### config.mk
export PLATFORM = asap7
export DESIGN_NAME = mem_lane_sequencer
export DESIGN_NICKNAME = d
export VERILOG_FILES = /design/src/rtl/mem_lane_sequencer.sv
export SDC_FILE = /design/constraint.sdc
export NUM_CORES = 1
export LEC_CHECK = 0
export BUFFER_PORTS_ARGS = -buffer_cell BUFx2_ASAP7_75t_R
export CAP_MARGIN = 15
export CORE_MARGIN = 1
export CORE_UTILIZATION = 57
export CORNER = TC
export DETAILED_ROUTE_END_ITERATION = 16
export HOLD_SLACK_MARGIN = 3.0
export PLACE_DENSITY = 0.82
export SLEW_MARGIN = 0
export SYNTH_ARGS = -nofsm -noshare
export SYNTH_HDL_FRONTEND = slang
export SYNTH_SLANG_ARGS = --single-unit
### constraint.sdc
# times in ps, capacitances in fF
create_clock -name clk -period 590 [get_ports clk]
set_input_delay 118 -clock clk [delete_from_list [all_inputs] [get_ports clk]]
set_output_delay 118 -clock clk [all_outputs]
set_load 0.5 [all_outputs]
### src/rtl/mem_lane_sequencer.sv
// Load/store lane sequencer: byte enables, lane-aligned store data and extended load data over 1-2 bus beats.
// Define SPLIT_UNALIGNED_EN to allow misaligned accesses, split into two beats when they cross a bus word.
module mem_lane_sequencer #(
   parameter int DATA_W = 32,
   parameter int ADDR_W = 32
) (
   input  logic                clk,
   input  logic                rst,
   input  logic                req_valid,
   output logic                req_ready,
   input  logic [5:0]          req_op,
   input  logic [ADDR_W-1:0]   req_addr,
   input  logic [31:0]         req_wdata,
   output logic                mem_valid,
   input  logic                mem_ready,
   output logic [ADDR_W-1:0]   mem_addr,
   output logic                mem_we,
   output logic [DATA_W/8-1:0] mem_be,
   output logic [DATA_W-1:0]   mem_wdata,
   input  logic [DATA_W-1:0]   mem_rdata,
   output logic                resp_valid,
   output logic                resp_err,
   output logic [31:0]         resp_rdata
);
   localparam int N  = DATA_W / 8;
   localparam int LG = $clog2(N);

   localparam logic [5:0] OP_LB  = 6'h20;
   localparam logic [5:0] OP_LH  = 6'h21;
   localparam logic [5:0] OP_LW  = 6'h23;
   localparam logic [5:0] OP_LBU = 6'h24;
   localparam logic [5:0] OP_LHU = 6'h25;
   localparam logic [5:0] OP_SB  = 6'h28;
   localparam logic [5:0] OP_SH  = 6'h29;
   localparam logic [5:0] OP_SW  = 6'h2B;

   typedef enum logic [2:0] {IDLE, BEAT0, BEAT1, RESP, ERR} state_t;
   state_t state_q, state_d;

   logic              accept;
   logic [2:0]        acc_size;
   logic [3:0]        acc_lanes;
   logic              acc_ok;
   logic              acc_we;
   logic              acc_err;
   logic              acc_split;
   logic [LG-1:0]     acc_off;
   logic [2*N-1:0]    acc_mask;
   logic [16*N-1:0]   acc_data;
   logic [16*N-1:0]   acc_wd;

   logic [5:0]        op_q;
   logic [LG-1:0]     off_q;
   logic              we_q;
   logic              split_q;
   logic [ADDR_W-1:0] base_q;
   logic [N-1:0]      be0_q, be1_q;
   logic [DATA_W-1:0] wd0_q, wd1_q;
   logic [16*N-1:0]   rbuf_q;
   logic [31:0]       ld_raw;
   logic [31:0]       ld_ext;

   assign accept = req_valid && (state_q == IDLE);

   always_comb begin
      acc_size  = 3'd0;
      acc_lanes = 4'b0000;
      acc_ok    = 1'b1;
      acc_we    = 1'b0;
      case (req_op)
         OP_LB, OP_LBU: acc_size = 3'd1;
         OP_LH, OP_LHU: acc_size = 3'd2;
         OP_LW:         acc_size = 3'd4;
         OP_SB: begin acc_size = 3'd1; acc_we = 1'b1; end
         OP_SH: begin acc_size = 3'd2; acc_we = 1'b1; end
         OP_SW: begin acc_size = 3'd4; acc_we = 1'b1; end
         default:       acc_ok = 1'b0;
      endcase
      case (acc_size)
         3'd1:    acc_lanes = 4'b0001;
         3'd2:    acc_lanes = 4'b0011;
         3'd4:    acc_lanes = 4'b1111;
         default: acc_lanes = 4'b0000;
      endcase
   end

   assign acc_off  = req_addr[LG-1:0];
   assign acc_mask = {{(2*N-4){1'b0}}, acc_lanes} << acc_off;
   assign acc_data = {{(16*N-32){1'b0}}, req_wdata} << {acc_off, 3'b000};

   // Only enabled lanes of a store carry data; everything else is forced to zero.
   for (genvar gi = 0; gi < 2*N; gi++) begin : g_lane
      assign acc_wd[gi*8 +: 8] = (acc_we && acc_mask[gi]) ? acc_data[gi*8 +: 8] : 8'h00;
   end

`ifdef SPLIT_UNALIGNED_EN
   logic [LG+1:0] acc_span;
   assign acc_span  = (LG+2)'(acc_off) + (LG+2)'(acc_size);
   assign acc_err   = !acc_ok;
   assign acc_split = (acc_span > (LG+2)'(N));
`else
   logic acc_misal;
   assign acc_misal = ((acc_size == 3'd2) && req_addr[0]) ||
                      ((acc_size == 3'd4) && (req_addr[1:0] != 2'b00));
   assign acc_err   = !acc_ok || acc_misal;
   assign acc_split = 1'b0;
`endif

   always_ff @(posedge clk or posedge rst) begin
      if (rst) begin
         op_q    <= 6'h00;
         off_q   <= '0;
         we_q    <= 1'b0;
         split_q <= 1'b0;
         base_q  <= '0;
         be0_q   <= '0;
         be1_q   <= '0;
         wd0_q   <= '0;
         wd1_q   <= '0;
      end else if (accept) begin
         op_q    <= req_op;
         off_q   <= acc_off;
         we_q    <= acc_we;
         split_q <= acc_split;
         base_q  <= {req_addr[ADDR_W-1:LG], {LG{1'b0}}};
         be0_q   <= acc_mask[N-1:0];
         be1_q   <= acc_mask[2*N-1:N];
         wd0_q   <= acc_wd[DATA_W-1:0];
         wd1_q   <= acc_wd[2*DATA_W-1:DATA_W];
      end
   end

   // Read bytes land in a 2N-byte window so a split load reassembles by a single shift.
   always_ff @(posedge clk or posedge rst) begin
      if (rst) begin
         rbuf_q <= '0;
      end else begin
         for (int i = 0; i < N; i++) begin
            if ((state_q == BEAT0) && mem_ready && be0_q[i])
               rbuf_q[i*8 +: 8] <= mem_rdata[i*8 +: 8];
            if ((state_q == BEAT1) && mem_ready && be1_q[i])
               rbuf_q[(N+i)*8 +: 8] <= mem_rdata[i*8 +: 8];
         end
      end
   end

   assign ld_raw = 32'(rbuf_q >> {off_q, 3'b000});

   always_comb begin
      ld_ext = ld_raw;
      case (op_q)
         OP_LB:   ld_ext = {{24{ld_raw[7]}}, ld_raw[7:0]};
         OP_LBU:  ld_ext = {24'h000000, ld_raw[7:0]};
         OP_LH:   ld_ext = {{16{ld_raw[15]}}, ld_raw[15:0]};
         OP_LHU:  ld_ext = {16'h0000, ld_raw[15:0]};
         default: ld_ext = ld_raw;
      endcase
   end

   always_ff @(posedge clk or posedge rst) begin
      if (rst) state_q <= IDLE;
      else     state_q <= state_d;
   end

   always_comb begin
      state_d = state_q;
      case (state_q)
         IDLE:    if (req_valid) state_d = acc_err ? ERR : BEAT0;
         BEAT0:   if (mem_ready) state_d = split_q ? BEAT1 : RESP;
         BEAT1:   if (mem_ready) state_d = RESP;
         RESP:    state_d = IDLE;
         ERR:     state_d = IDLE;
         default: state_d = IDLE;
      endcase
   end

   always_comb begin
      req_ready  = (state_q == IDLE);
      mem_valid  = 1'b0;
      mem_addr   = '0;
      mem_we     = 1'b0;
      mem_be     = '0;
      mem_wdata  = '0;
      resp_valid = 1'b0;
      resp_err   = 1'b0;
      resp_rdata = 32'h0;
      case (state_q)
         BEAT0: begin
            mem_valid = 1'b1;
            mem_addr  = base_q;
            mem_we    = we_q;
            mem_be    = be0_q;
            mem_wdata = wd0_q;
         end
         BEAT1: begin
            mem_valid = 1'b1;
            mem_addr  = base_q + ADDR_W'(N);
            mem_we    = we_q;
            mem_be    = be1_q;
            mem_wdata = wd1_q;
         end
         RESP: begin
            resp_valid = 1'b1;
            resp_rdata = we_q ? 32'h0 : ld_ext;
         end
         ERR: begin
            resp_valid = 1'b1;
            resp_err   = 1'b1;
         end
         default: ;
      endcase
   end
endmodule

==> Yosys cells after proc, flatten, opt, wreduce, memory -nomap -nowiden <==
Cells that the tools add are included.
{ "totals": {"out_inout_bits": 105, "inputBits": 106, "elab_cells": 103, "register_bits": 178} }
{ "op_classes": {"addsub": 1, "shift": 3, "eq_ne": 22, "muxes": 26, "n_reduce_logical": 34} }
{ "op_table": {"columns": ["operator", "n"], "rows": [
  ["32-bit case mux with 2 select lines", 2],
  ["32-bit case mux with 4 select lines", 1],
  ["6-bit equality test, second input constant", 12],
  ["32-bit two-way mux", 2],
  ["8-bit two-way mux", 8],
  ["32-bit by 5-bit left shift with 64-bit output", 1],
  ["64-bit by 5-bit >> shifter with 32-bit output", 1],
  ["32-bit by 3-bit adder with 32-bit output, second input constant", 1],
  ["1-bit logical AND", 21],
  ["4-bit case mux with 3 select lines", 1],
  ["3-bit by 2-bit equality test with 1-bit output, second input constant", 3],
  ["3-bit two-way mux", 3],
  ["3-bit case mux with 3 select lines", 1],
  ["3-bit OR reduction", 3],
  ["4-bit case mux with 2 select lines", 1],
  ["8-bit OR reduction", 1],
  ["4-bit by 2-bit left shift with 8-bit output", 1],
  ["3-bit by 1-bit equality test with 1-bit output, second input constant", 2],
  ["3-bit equality test, second input constant", 2],
  ["1-bit two-way mux", 6],
  ["2-bit != test, second input constant", 3],
  ["3-bit case mux with 2 select lines", 1],
  ["2-bit OR reduction", 3],
  ["3-bit zero test", 1],
  ["other kinds (4)", 5]
]} }

==> Depth between registers and ports, before layout <==
Gate-level depths: netlist of run 1.
{ "logic_depth": {"depth_word": 10, "ltp_mapped": 8, "ltp_nobuf": 5} }

==> Worst setup path before layout of run 1 <==
Ideal clock, no wire load.
{ "synth_timing": {"path_type": "reg-to-output", "startpoint": "register base_q[3]", "endpoint": "output mem_addr[28]", "stages_incl_launch_ff": 8, "required_ps": 472.0, "setup_slack_ps": 176.2, "n_path_buf": 2, "arrival_time_ps": 295.8, "cell_sequence": "DFFASRHQNx1 OR5x1 BUFx6f OR4x1 BUFx6f OR2x2 OR4x1 OAI21x1"} }
{ "synth_via": {"elab_chain_cells": 2} }
{ "synth_rtl": {"columns": ["item", "line_no", "rtl"], "rows": [
  ["start: declaration", "56", "logic [ADDR_W-1:0] base_q;"],
  ["start signal: assignment", "125", "base_q <= {req_addr[ADDR_W-1:LG], {LG{1'b0}}};"],
  ["32-bit by 3-bit adder with 32-bit output", "197", "mem_addr = base_q + ADDR_W'(N);"],
  ["32-bit case mux with 2 select lines", "187", "case (state_q)"],
  ["end: declaration", "16", "output logic [ADDR_W-1:0] mem_addr,"]
]} }
Every way passes these cells.

==> Worst setup path after layout of run 1 <==
{ "layout_timing": {"startpoint": "register base_q[2]", "endpoint": "output mem_addr[31]"} }
Same word-level chain as after synthesis.

==> impl_metrics.csv, run 1 <==
group,metric,value,unit
floorplan,die_y,18.1,µm
floorplan,initial_utilization,57.8,%
global_routing,grt-ovfl-total,0,
clocking,clock_latency_late_sink,86,ps
logic_synthesis,synth.area.top_cells,"DFFASRHQNx1, OA21x2, NAND2x1",
clocking,tritoncts,"done",
worst_setup_path,path_class,"reg2out",
timing,finClkSkew,6.88,ps
logic_synthesis,avgSynthCellArea,0.134,µm²
worst_setup_path,worst_ep_required_time,472,ps
routing,dr_iter_0_viols,271,
routing,m3RoutedLength,1750,µm
clocking,tritoncts.num_buffers,17,
worst_setup_path,critical_path.cell_chain,"OR5x2 -> OR4x2 -> OR4x1 -> OR4x1 -> OAI21x1 -> BUFx2",
routing,viasPerCell,7.55,
placement,place_hpwl,2600,µm
timing,finalHoldViolCount,0,
clocking,postCtsSetupRepairBufs,0,
worst_setup_path,critical-path-max-stage-delay,91,ps
logic_synthesis,post-synth-top-area-cell,"DFFASRHQNx1",
layout,proportion_of_layout_cells_with_a_drive_suffix_above_1,37.9,%
timing,timing_worst_slew_pin_value,230,ps
logic_synthesis,synthCells,1099,
worst_setup_path,endpoint_kind,"output pin",
global_routing,largest_net_degree_at_the_start_of_global_routing,106,
worst_setup_path,cp_common_cell,"OR4x1",
clocking,cts_buffer_depth,2,
global_routing,grt_util_all_layers,12.9,%
worst_setup_path,worst_setup_path_start_kind,"flip-flop",
status,status,"finished clean",
floorplan,boundaryPins,211,
layout,antenna-diode-count,0,
placement,routabilityCongestion,0.577,
timing,fmaxAchievable,1730,MHz
routing,detail_route.first_pass.iterations,4,
worst_setup_path,critPathSlowestCell,"DFFASRHQNx1",
worst_setup_path,cpLargestDelayFamily,"simple AND/OR/NAND/NOR gates",
placement,place_ws,91.4,ps
power,power,1.56,mW
min_path,min-delay-path-class,"in2reg",
worst_setup_path,path_max_fanout,11,
routing,detailroute.wirelength.m4,483,µm
layout,fillers,1422,
timing,slew_viol_final,0,
logic_synthesis,ys_seq_elements,161,
placement,io_buffer_count,208,
clocking,ctsRootBufferMaster,"BUFx4",
timing,slew_headroom,28.0,%
power,leakage,126,nW
global_routing,first_pass_grt_wire_length,5440,µm
layout,final_cell_mix,"BUFx2, DFFASRHQNx1, TIEHIx1, OA21x2, NAND2x1",
power,pwr_dens,8940,nW/µm²
timing,setup_violations,0,
logic_synthesis,synth-async-reset-ratio,100,%
layout,multiInputGateArea,74.6,µm²
global_routing,grt_pass1_vias,10500,
layout,fin_nets,1519,
clocking,htree_num_levels,4,
logic_synthesis,yosysUniqueCellTypes,31,
worst_setup_path,worst-path-buf-inv,1,
routing,routedLengthm2,1180,µm
logic_synthesis,ys_dominant_reg_cell,"DFFASRHQNx1",
logic_synthesis,yosysWarnings,1,
layout,layout-area-overhead-vs-synth,18.0,%
routing,drcViolationCount,0,
floorplan,design.die.area,327,µm²
layout,layout.cells.most_common,"BUFx2",
floorplan,die_width,18.1,µm
logic_synthesis,ys_seq_area_share,41.4,%
worst_setup_path,critical_path_arrival,461,ps
power,peak_supply_drop,0.00409,V
timing,setup_tns,0,ps
run,cap_violations,0,
logic_synthesis,synth_top_area_share,41.4,%
logic_synthesis,synth_area,148,µm²
clocking,path_clk_slew,23,ps
clocking,numClockSinks,161,
floorplan,floorplan.core_area,255,µm²
timing,worst_slack,11.1,ps
routing,postRouteWirelength,3550,µm
routing,drt.antenna.violating_nets,0,
layout,storage_cell_area,61.0,µm²
timing,grt_setup_unrepaired,"no",
timing,fin_crit,579,ps
routing,vias,11700,
routing,routedWlPerCell,2.30,µm
timing,final_min_period_over_clock_period,98.1,%
floorplan,placement_rows,59,
## flip-flops by register name, indices dropped and copies added, names as in the netlist, 2 cells and up
register,flops
state_q,3
wd0_q,32
off_q,2
rbuf_q,56
op_q,6
be0_q,4
be1_q,3
base_q,30
wd1_q,24
## stage by stage
stage | area, µm² | hold slack [ps] | instances | util [%]
5_1_grt | 174 | 45.2 | 1544 | 68.2
6_report | 174 | 50.6 | 1544 | 68.2
3_3_place_gp | 168 | 59.3 | 1512 | 65.7
2_1_floorplan | 155 | 57.8 | 1260 | -
3_5_place_dp | 168 | 59.8 | 1512 | 65.7
4_1_cts | 174 | 49.9 | 1544 | 68.2
## logic make-up after synthesis
| group | count (synthesis) | share of synthesized area (%) |
|---|---|---|
| AO/OA/AOI/OAI | 419 | 31.5 |
| AND/OR/NAND/NOR | 309 | 19.0 |
| buffers and inverters | 208 | 8.07 |
| flip-flops | 161 | 41.4 |
| other | 2 | 0.0593 |
## synthesized netlist by cell type, drive strengths merged, types with 9 or more instances
master,count
DFFASRHQN,161
OA21,145
NAND2,133
INV,121
BUF,87
AO22,73
AO21,72
OA211,57
AND2,55
OR2,24
NOR2,22
OR3,21
OR4,21
AOI21,20
OAI22,20
OAI21,17
AND3,14
AO32,9
## timing repair
item / in CTS / in global routing
cloned: 0 / 0
pin swaps: 0 / 0
endpoints found under the setup margin: 1 / 1
resized for setup: 1 / 1
hold buffers: 0 / 0
## final cells by class
type                       count  area share (%)
multi-input combinational    728            42.8
sequential                   161            35.0
timing repair buffer         221            9.46
tie                          163            4.09
inverter                     121            3.06
clock buffer                  19            2.17
tap                          118            1.98
clock inverter                13            1.38
## where the power goes
group          leakage, nW  internal, mW  switching, mW
clock network         7.40         0.147          0.143
logic                 91.3         0.397          0.366
registers             27.6         0.392          0.112
## metal layers
metal,up-vias,share of wire [%],global-route usage (%)
M5,0,3.9,3.54
M6,0,0,0
M1,4277,-,-
M2,6270,33,29.8
M7,-,0,0
M3,971,49,25.9
M4,136,14,4.50
## worst paths after layout
check,cells past startpoint,slack [ps],to,startpoint
worst max register to register,6,179,rbuf_q[38]$_DFFE_PP0P_,state_q[0]$_DFFE_PP0P_
worst max-delay path,6,11,mem_addr[31],base_q[2]$_DFFE_PP0P_
worst min-delay path,2,51,base_q[28]$_DFFE_PP0P_,req_addr[28]
min in group asynchronous,2,55,rbuf_q[43]$_DFFE_PP0P_,rst
worst min register to register,1,60,wd1_q[10]$_DFFE_PP0P_,wd1_q[10]$_DFFE_PP0P_
max in group asynchronous,3,390,base_q[22]$_DFFE_PP0P_,rst
(Power assumes the default switching activity.)
==> run 2, diff against run 1 <==
CORE_UTILIZATION = 45   (was 57)
PLACE_DENSITY = 0.68   (was 0.82)
REMOVE_ABC_BUFFERS = 1   (was not set)
==> run 2 against run 1 <==
Against the previous run:
- maximum frequency increased by 0.45%
- largest cell class unchanged
- clock power decreased by 7%
- combinational power about the same
- hold slack got worse by 0.87 ps
- clock skew decreased by 2.0 ps
==> impl_metrics.csv, run 2 (synthesis results as in run 1) <==
group,metric,value,unit
worst_setup_path,r2r_cells,5,
floorplan,placement_rows,66,
timing,grt_setup_unrepaired,"no",
timing,final_min_period_over_clock_period,97.7,%
worst_setup_path,path_max_fanout,101,
clocking,path_clk_slew,17,ps
power,seqPwrFrac,32.7,%
worst_setup_path,endpoint_kind,"output pin",
worst_setup_path,worst-r2r-setup-slack,166,ps
global_routing,grt-ovfl-total,0,
power,power.switching,0.603,mW
timing,setup_tns,0,ps
worst_setup_path,worst_ep_required_time,472,ps
layout,layout_top_registers,"rbuf_q (56), wd0_q (32), base_q (30)",
worst_setup_path,cpLargestDelayFamily,"flip-flops",
layout,fillers,1778,
clocking,tritoncts,"done",
power,pwr_dens,8840,nW/µm²
worst_setup_path,critical-path-max-stage-delay,101,ps
floorplan,initial_utilization,45.9,%
global_routing,grt_pass1_vias,10400,
worst_setup_path,worst_setup_path_start_kind,"flip-flop",
layout,fin_nets,1525,
timing,fmaxAchievable,1740,MHz
timing,slew_viol_final,0,
worst_setup_path,critical_path.startpoint,"off_q[0]$_DFFE_PP0P_",
layout,number_of_flip_flops_under_the_largest_register_name,56,
global_routing,first_pass_grt_wire_length,5570,µm
power,netSwitchingFraction,39.2,%
layout,antenna-diode-count,0,
routing,dr_iter_0_viols,208,
power,peak_supply_drop,0.00359,V
run,cap_violations,0,
worst_setup_path,r2r_end,"wd0_q[14]$_DFFE_PP0P_",
clocking,cts_buffer_depth,2,
floorplan,design.die.area,404,µm²
worst_setup_path,worstReg2RegStart,"state_q[2]$_DFFE_PP0P_",
routing,drt.antenna.violating_nets,0,
worst_setup_path,worst-path-buf-inv,2,
timing,finClkSkew,4.91,ps
layout,multiInputGateArea,74.6,µm²
power,leakage,126,nW
floorplan,die_width,20.1,µm
routing,vias,11600,
routing,routedWlPerCell,2.34,µm
layout,storage_cell_area,61.0,µm²
floorplan,floorplan.core_area,321,µm²
placement,placed_cells_incl_taps,1529,
power,intPower,0.935,mW
clocking,clock_latency_late_sink,85,ps
timing,fin_crit,576,ps
layout,proportion_of_layout_cells_with_a_drive_suffix_above_1,38.0,%
routing,drcViolationCount,0,
power,comb_power_share,49.7,%
routing,detail_route.first_pass.iterations,4,
layout,final_cell_mix,"BUFx2, DFFASRHQNx1, TIEHIx1, OA21x2, NAND2x1",
placement,place_hpwl,2590,µm
global_routing,largest_net_degree_at_the_start_of_global_routing,102,
layout,layout-area-overhead-vs-synth,17.8,%
placement,io_buffer_count,208,
layout,finalCoreUtilization,54.1,%
timing,slew_headroom,27.4,%
global_routing,grt_util_all_layers,10.8,%
placement,routabilityCongestion,0.561,
worst_setup_path,cp_common_cell,"AO21x1",
min_path,min-delay-path-class,"in2async",
routing,postRouteWirelength,3660,µm
floorplan,boundaryPins,211,
worst_setup_path,path_class,"reg2out",
timing,setup_violations,0,
worst_setup_path,critical_path_arrival,458,ps
timing,timing_worst_slew_pin_value,232,ps
routing,viasPerCell,7.40,
power,power,1.54,mW
status,status,"finished clean",
worst_setup_path,critPathSlowestCell,"DFFASRHQNx1",
timing,finalHoldViolCount,0,
clocking,ctsRootBufferMaster,"BUFx4",
clocking,tritoncts.num_buffers,17,
layout,finish.cell_count_without_fillers,1562,
worst_setup_path,critical_path.cell_chain,"BUFx6f -> NAND2x1 -> OA211x2 -> AO21x1 -> AO21x1 -> AND2x2 -> BUFx2",
clocking,cts_hold_buf,0,
floorplan,die_y,20.1,µm
layout,largest_register_by_flop_count,"rbuf_q",
clocking,htree_num_levels,4,
power,p_clk_share,17.6,%
layout,layout.cells.most_common,"BUFx2",
clocking,numClockSinks,161,
-- run 2: worst max-delay path by stage --
stage / cells past startpoint / to / slack (ps)
after global placement: 6 / mem_addr[31] / 96
after floorplan: 4 / resp_rdata[16] / -131
after CTS: 6 / mem_addr[31] / 7
after global routing: 6 / mem_addr[31] / 6
final: 7 / resp_rdata[10] / 14
after detailed placement: 6 / mem_addr[31] / 92
-- run 2: layout make-up --
class                      count  area share (%)
clock buffer                  19            2.15
inverter                     121            3.07
multi-input combinational    728            42.9
clock inverter                11           0.696
sequential                   161            35.1
tie                          163            4.10
tap                          132            2.21
timing repair buffer         227            9.78
-- run 2: metrics by stage --
step | setup slack (ps) | hold WS (ps) | cell area [µm²]
2_1_floorplan | -131 | 57.8 | 148
3_3_place_gp | 95.5 | 59.8 | 169
3_5_place_dp | 91.6 | 59.7 | 169
4_1_cts | 6.95 | 50.0 | 174
5_1_grt | 5.85 | 46.6 | 174
6_report | 13.7 | 49.7 | 174
-- run 2: power by group through the flow --
stage	combinational (mW)	sequential, mW	clock (mW)
CTS	0.759	0.503	0.274
detailed placement	0.757	0.509	0
global route	0.801	0.510	0.284
global placement	0.753	0.509	0
floorplan	0.590	0.526	0
finish	0.764	0.503	0.271
-- run 2: what timing repair did --
item	in CTS	in global routing
resized for setup	1	1
pin swaps	0	0
setup endpoints to repair	1	3
setup buffers	0	3
-- run 2: layer usage --
metal  wire, µm  global-route usage (%)  vias up
M5          141                    3.02        0
M3         1730                    21.2      755
M7            0                       0        -
M4          443                    3.74      114
M2         1350                    24.9     6402
M1            -                       -     4287
M6            0                       0        0
==> run 3, diff against run 2 <==
CORE_UTILIZATION = 57   (was 45)
PLACE_DENSITY = 0.82   (was 0.68)
==> run 3 against run 2 <==
Against the previous run:
- die area down 19%
- global-route usage increased by 2.0 points
- non-clock buffer count is 6 lower
- final area fell by 0.31%
- worst setup slack worse by 6.3 ps
- sequential cell count unchanged
- count of clock-buffer cells in the layout is the same
- clock skew down 0.23 ps
- core utilization rose by 14 points
- combinational power is 1% lower
- hold slack worse by 6.6 ps
- critical path depth unchanged
- largest cell class unchanged
- largest power group unchanged
- highest routed layer unchanged
==> impl_metrics.csv, run 3 (synthesis results as in run 1) <==
group,metric,value,unit
floorplan,floorplan.core_area,255,µm²
layout,antenna-diode-count,0,
global_routing,grt_util_all_layers,12.7,%
power,p_clk_share,18.3,%
layout,stdcell_area,173,µm²
worst_setup_path,critical_path_arrival,465,ps
power,power.switching,0.606,mW
worst_setup_path,path_class,"reg2out",
timing,grt_setup_unrepaired,"no",
timing,setup_tns,0,ps
clocking,post_cts.resized_instances,0,
clocking,tritoncts.num_buffers,17,
layout,layout-area-overhead-vs-synth,17.5,%
power,pwr_dens,8880,nW/µm²
clocking,path_clk_slew,18,ps
global_routing,grt-ovfl-total,0,
power,power,1.54,mW
layout,number_of_flip_flops_under_the_largest_register_name,56,
worst_setup_path,worst-r2r-setup-slack,169,ps
timing,timing_worst_slew_pin_value,320,ps
placement,place_ws,94.6,ps
floorplan,die_y,18.1,µm
routing,drt.antenna.violating_nets,0,
global_routing,grt_pass1_vias,10600,
layout,proportion_of_layout_cells_with_a_drive_suffix_above_1,37.9,%
floorplan,die_width,18.1,µm
timing,setup_violations,0,
clocking,clock_latency_late_sink,84,ps
worst_setup_path,path_max_fanout,100,
power,leakage,126,nW
timing,worst_slack,7.36,ps
layout,largest_register_by_flop_count,"rbuf_q",
floorplan,design.die.area,327,µm²
timing,hold-worst-slack,43.1,ps
routing,viasPerCell,7.52,
status,status,"finished clean",
clocking,htree_num_levels,4,
min_path,min-delay-path-class,"in2async",
power,netSwitchingFraction,39.4,%
floorplan,placement_rows,59,
routing,postRouteWirelength,3450,µm
routing,detail_route.first_pass.iterations,4,
routing,drcViolationCount,0,
routing,vias,11600,
placement,place_hpwl,2460,µm
timing,finalHoldViolCount,0,
power,peak_supply_drop,0.00456,V
layout,final_cell_mix,"BUFx2, DFFASRHQNx1, TIEHIx1, OA21x2, NAND2x1",
layout,finish.cell_count_without_fillers,1544,
clocking,postCtsSetupRepairBufs,0,
clocking,tritoncts,"done",
layout,finalCoreUtilization,67.8,%
routing,routedWlPerCell,2.24,µm
routing,dr_iter_0_viols,237,
floorplan,initial_utilization,57.8,%
clocking,cts_buffer_depth,2,
clocking,cts_hold_buf,0,
layout,layout_top_registers,"rbuf_q (56), wd0_q (32), base_q (30)",
power,seqPwrFrac,32.7,%
worst_setup_path,worst_setup_path_start_kind,"flip-flop",
clocking,ctsRootBufferMaster,"BUFx4",
placement,routabilityCongestion,0.583,
floorplan,boundaryPins,211,
placement,dpl_cell_area,168,µm²
run,cap_violations,0,
layout,layout.cells.most_common,"BUFx2",
power,comb_power_share,48.9,%
global_routing,largest_net_degree_at_the_start_of_global_routing,101,
clocking,numClockSinks,161,
global_routing,first_pass_grt_wire_length,5410,µm
placement,placed_cells_incl_taps,1512,
worst_setup_path,endpoint_kind,"output pin",
timing,slew_viol_final,0,
worst_setup_path,worst_ep_required_time,472,ps
timing,slew_headroom,0.0842,%
placement,io_buffer_count,208,
timing,final_min_period_over_clock_period,98.8,%
timing,fmaxAchievable,1720,MHz
timing,finClkSkew,4.68,ps
layout,fin_nets,1519,
timing,fin_crit,583,ps
power,intPower,0.934,mW
==> run 3: changes by cell type in the layout (fill, tap and decap cells not counted), moves of 2 or more <==
cell / before / now
INVx4: 7 / 5
CKINVDCx5p33: 0 / 2
INVx6: 1 / 3
BUFx3: 16 / 11
==> run 3: metal layers <==
metal / wire length [µm] / up-vias / GRT usage (%)
M7: 0 / - / 0
M2: 1150 / 6291 / 29.6
M1: - / 4277 / -
M5: 127 / 0 / 3.26
M6: 0 / 0 / 0
M3: 1700 / 906 / 25.7
M4: 469 / 140 / 4.13
==> run 3: critical path, stage by stage (launching register included) <==
cell and delay (ps):
DFFASRHQNx1 106, BUFx6f 58, NAND2x1 50, OA211x2 35, AO21x1 17, AO21x1 18, AND2x2 21, BUFx2 18
==> run 3: power by group through the flow <==
stage	combinational [mW]	clock, mW	sequential, mW
floorplan	0.590	0	0.526
global placement	0.743	0	0.508
detailed placement	0.749	0	0.510
CTS	0.751	0.282	0.504
global route	0.789	0.291	0.511
finish	0.754	0.282	0.504
==> run 3: worst paths after layout <==
path | from | cells after the start | to
setup / recovery | off_q[0]$_DFFE_PP0P_ | 7 | resp_rdata[13]
hold / removal | rst | 2 | rbuf_q[54]$_DFFE_PP0P_
setup reg to reg | state_q[2]$_DFFE_PP0P_ | 5 | wd0_q[15]$_DFFE_PP0P_
hold reg to reg | wd1_q[14]$_DFFE_PP0P_ | 1 | wd1_q[14]$_DFFE_PP0P_
max in group asynchronous | rst | 3 | base_q[20]$_DFFE_PP0P_
min in group clk | req_wdata[1] | 2 | wd0_q[1]$_DFFE_PP0P_
==> run 3: layout make-up <==
cell class                      instances  area (µm²)
Tap cell                              118        3.44
Clock inverter                         13        1.63
Clock buffer                           19        3.78
Tie cell                              163        7.13
Inverter                              121        5.34
Multi-Input combinational cell        728        74.6
Timing Repair Buffer                  221        16.4
Fill cell                            1447        82.1
Sequential cell                       161        61.0
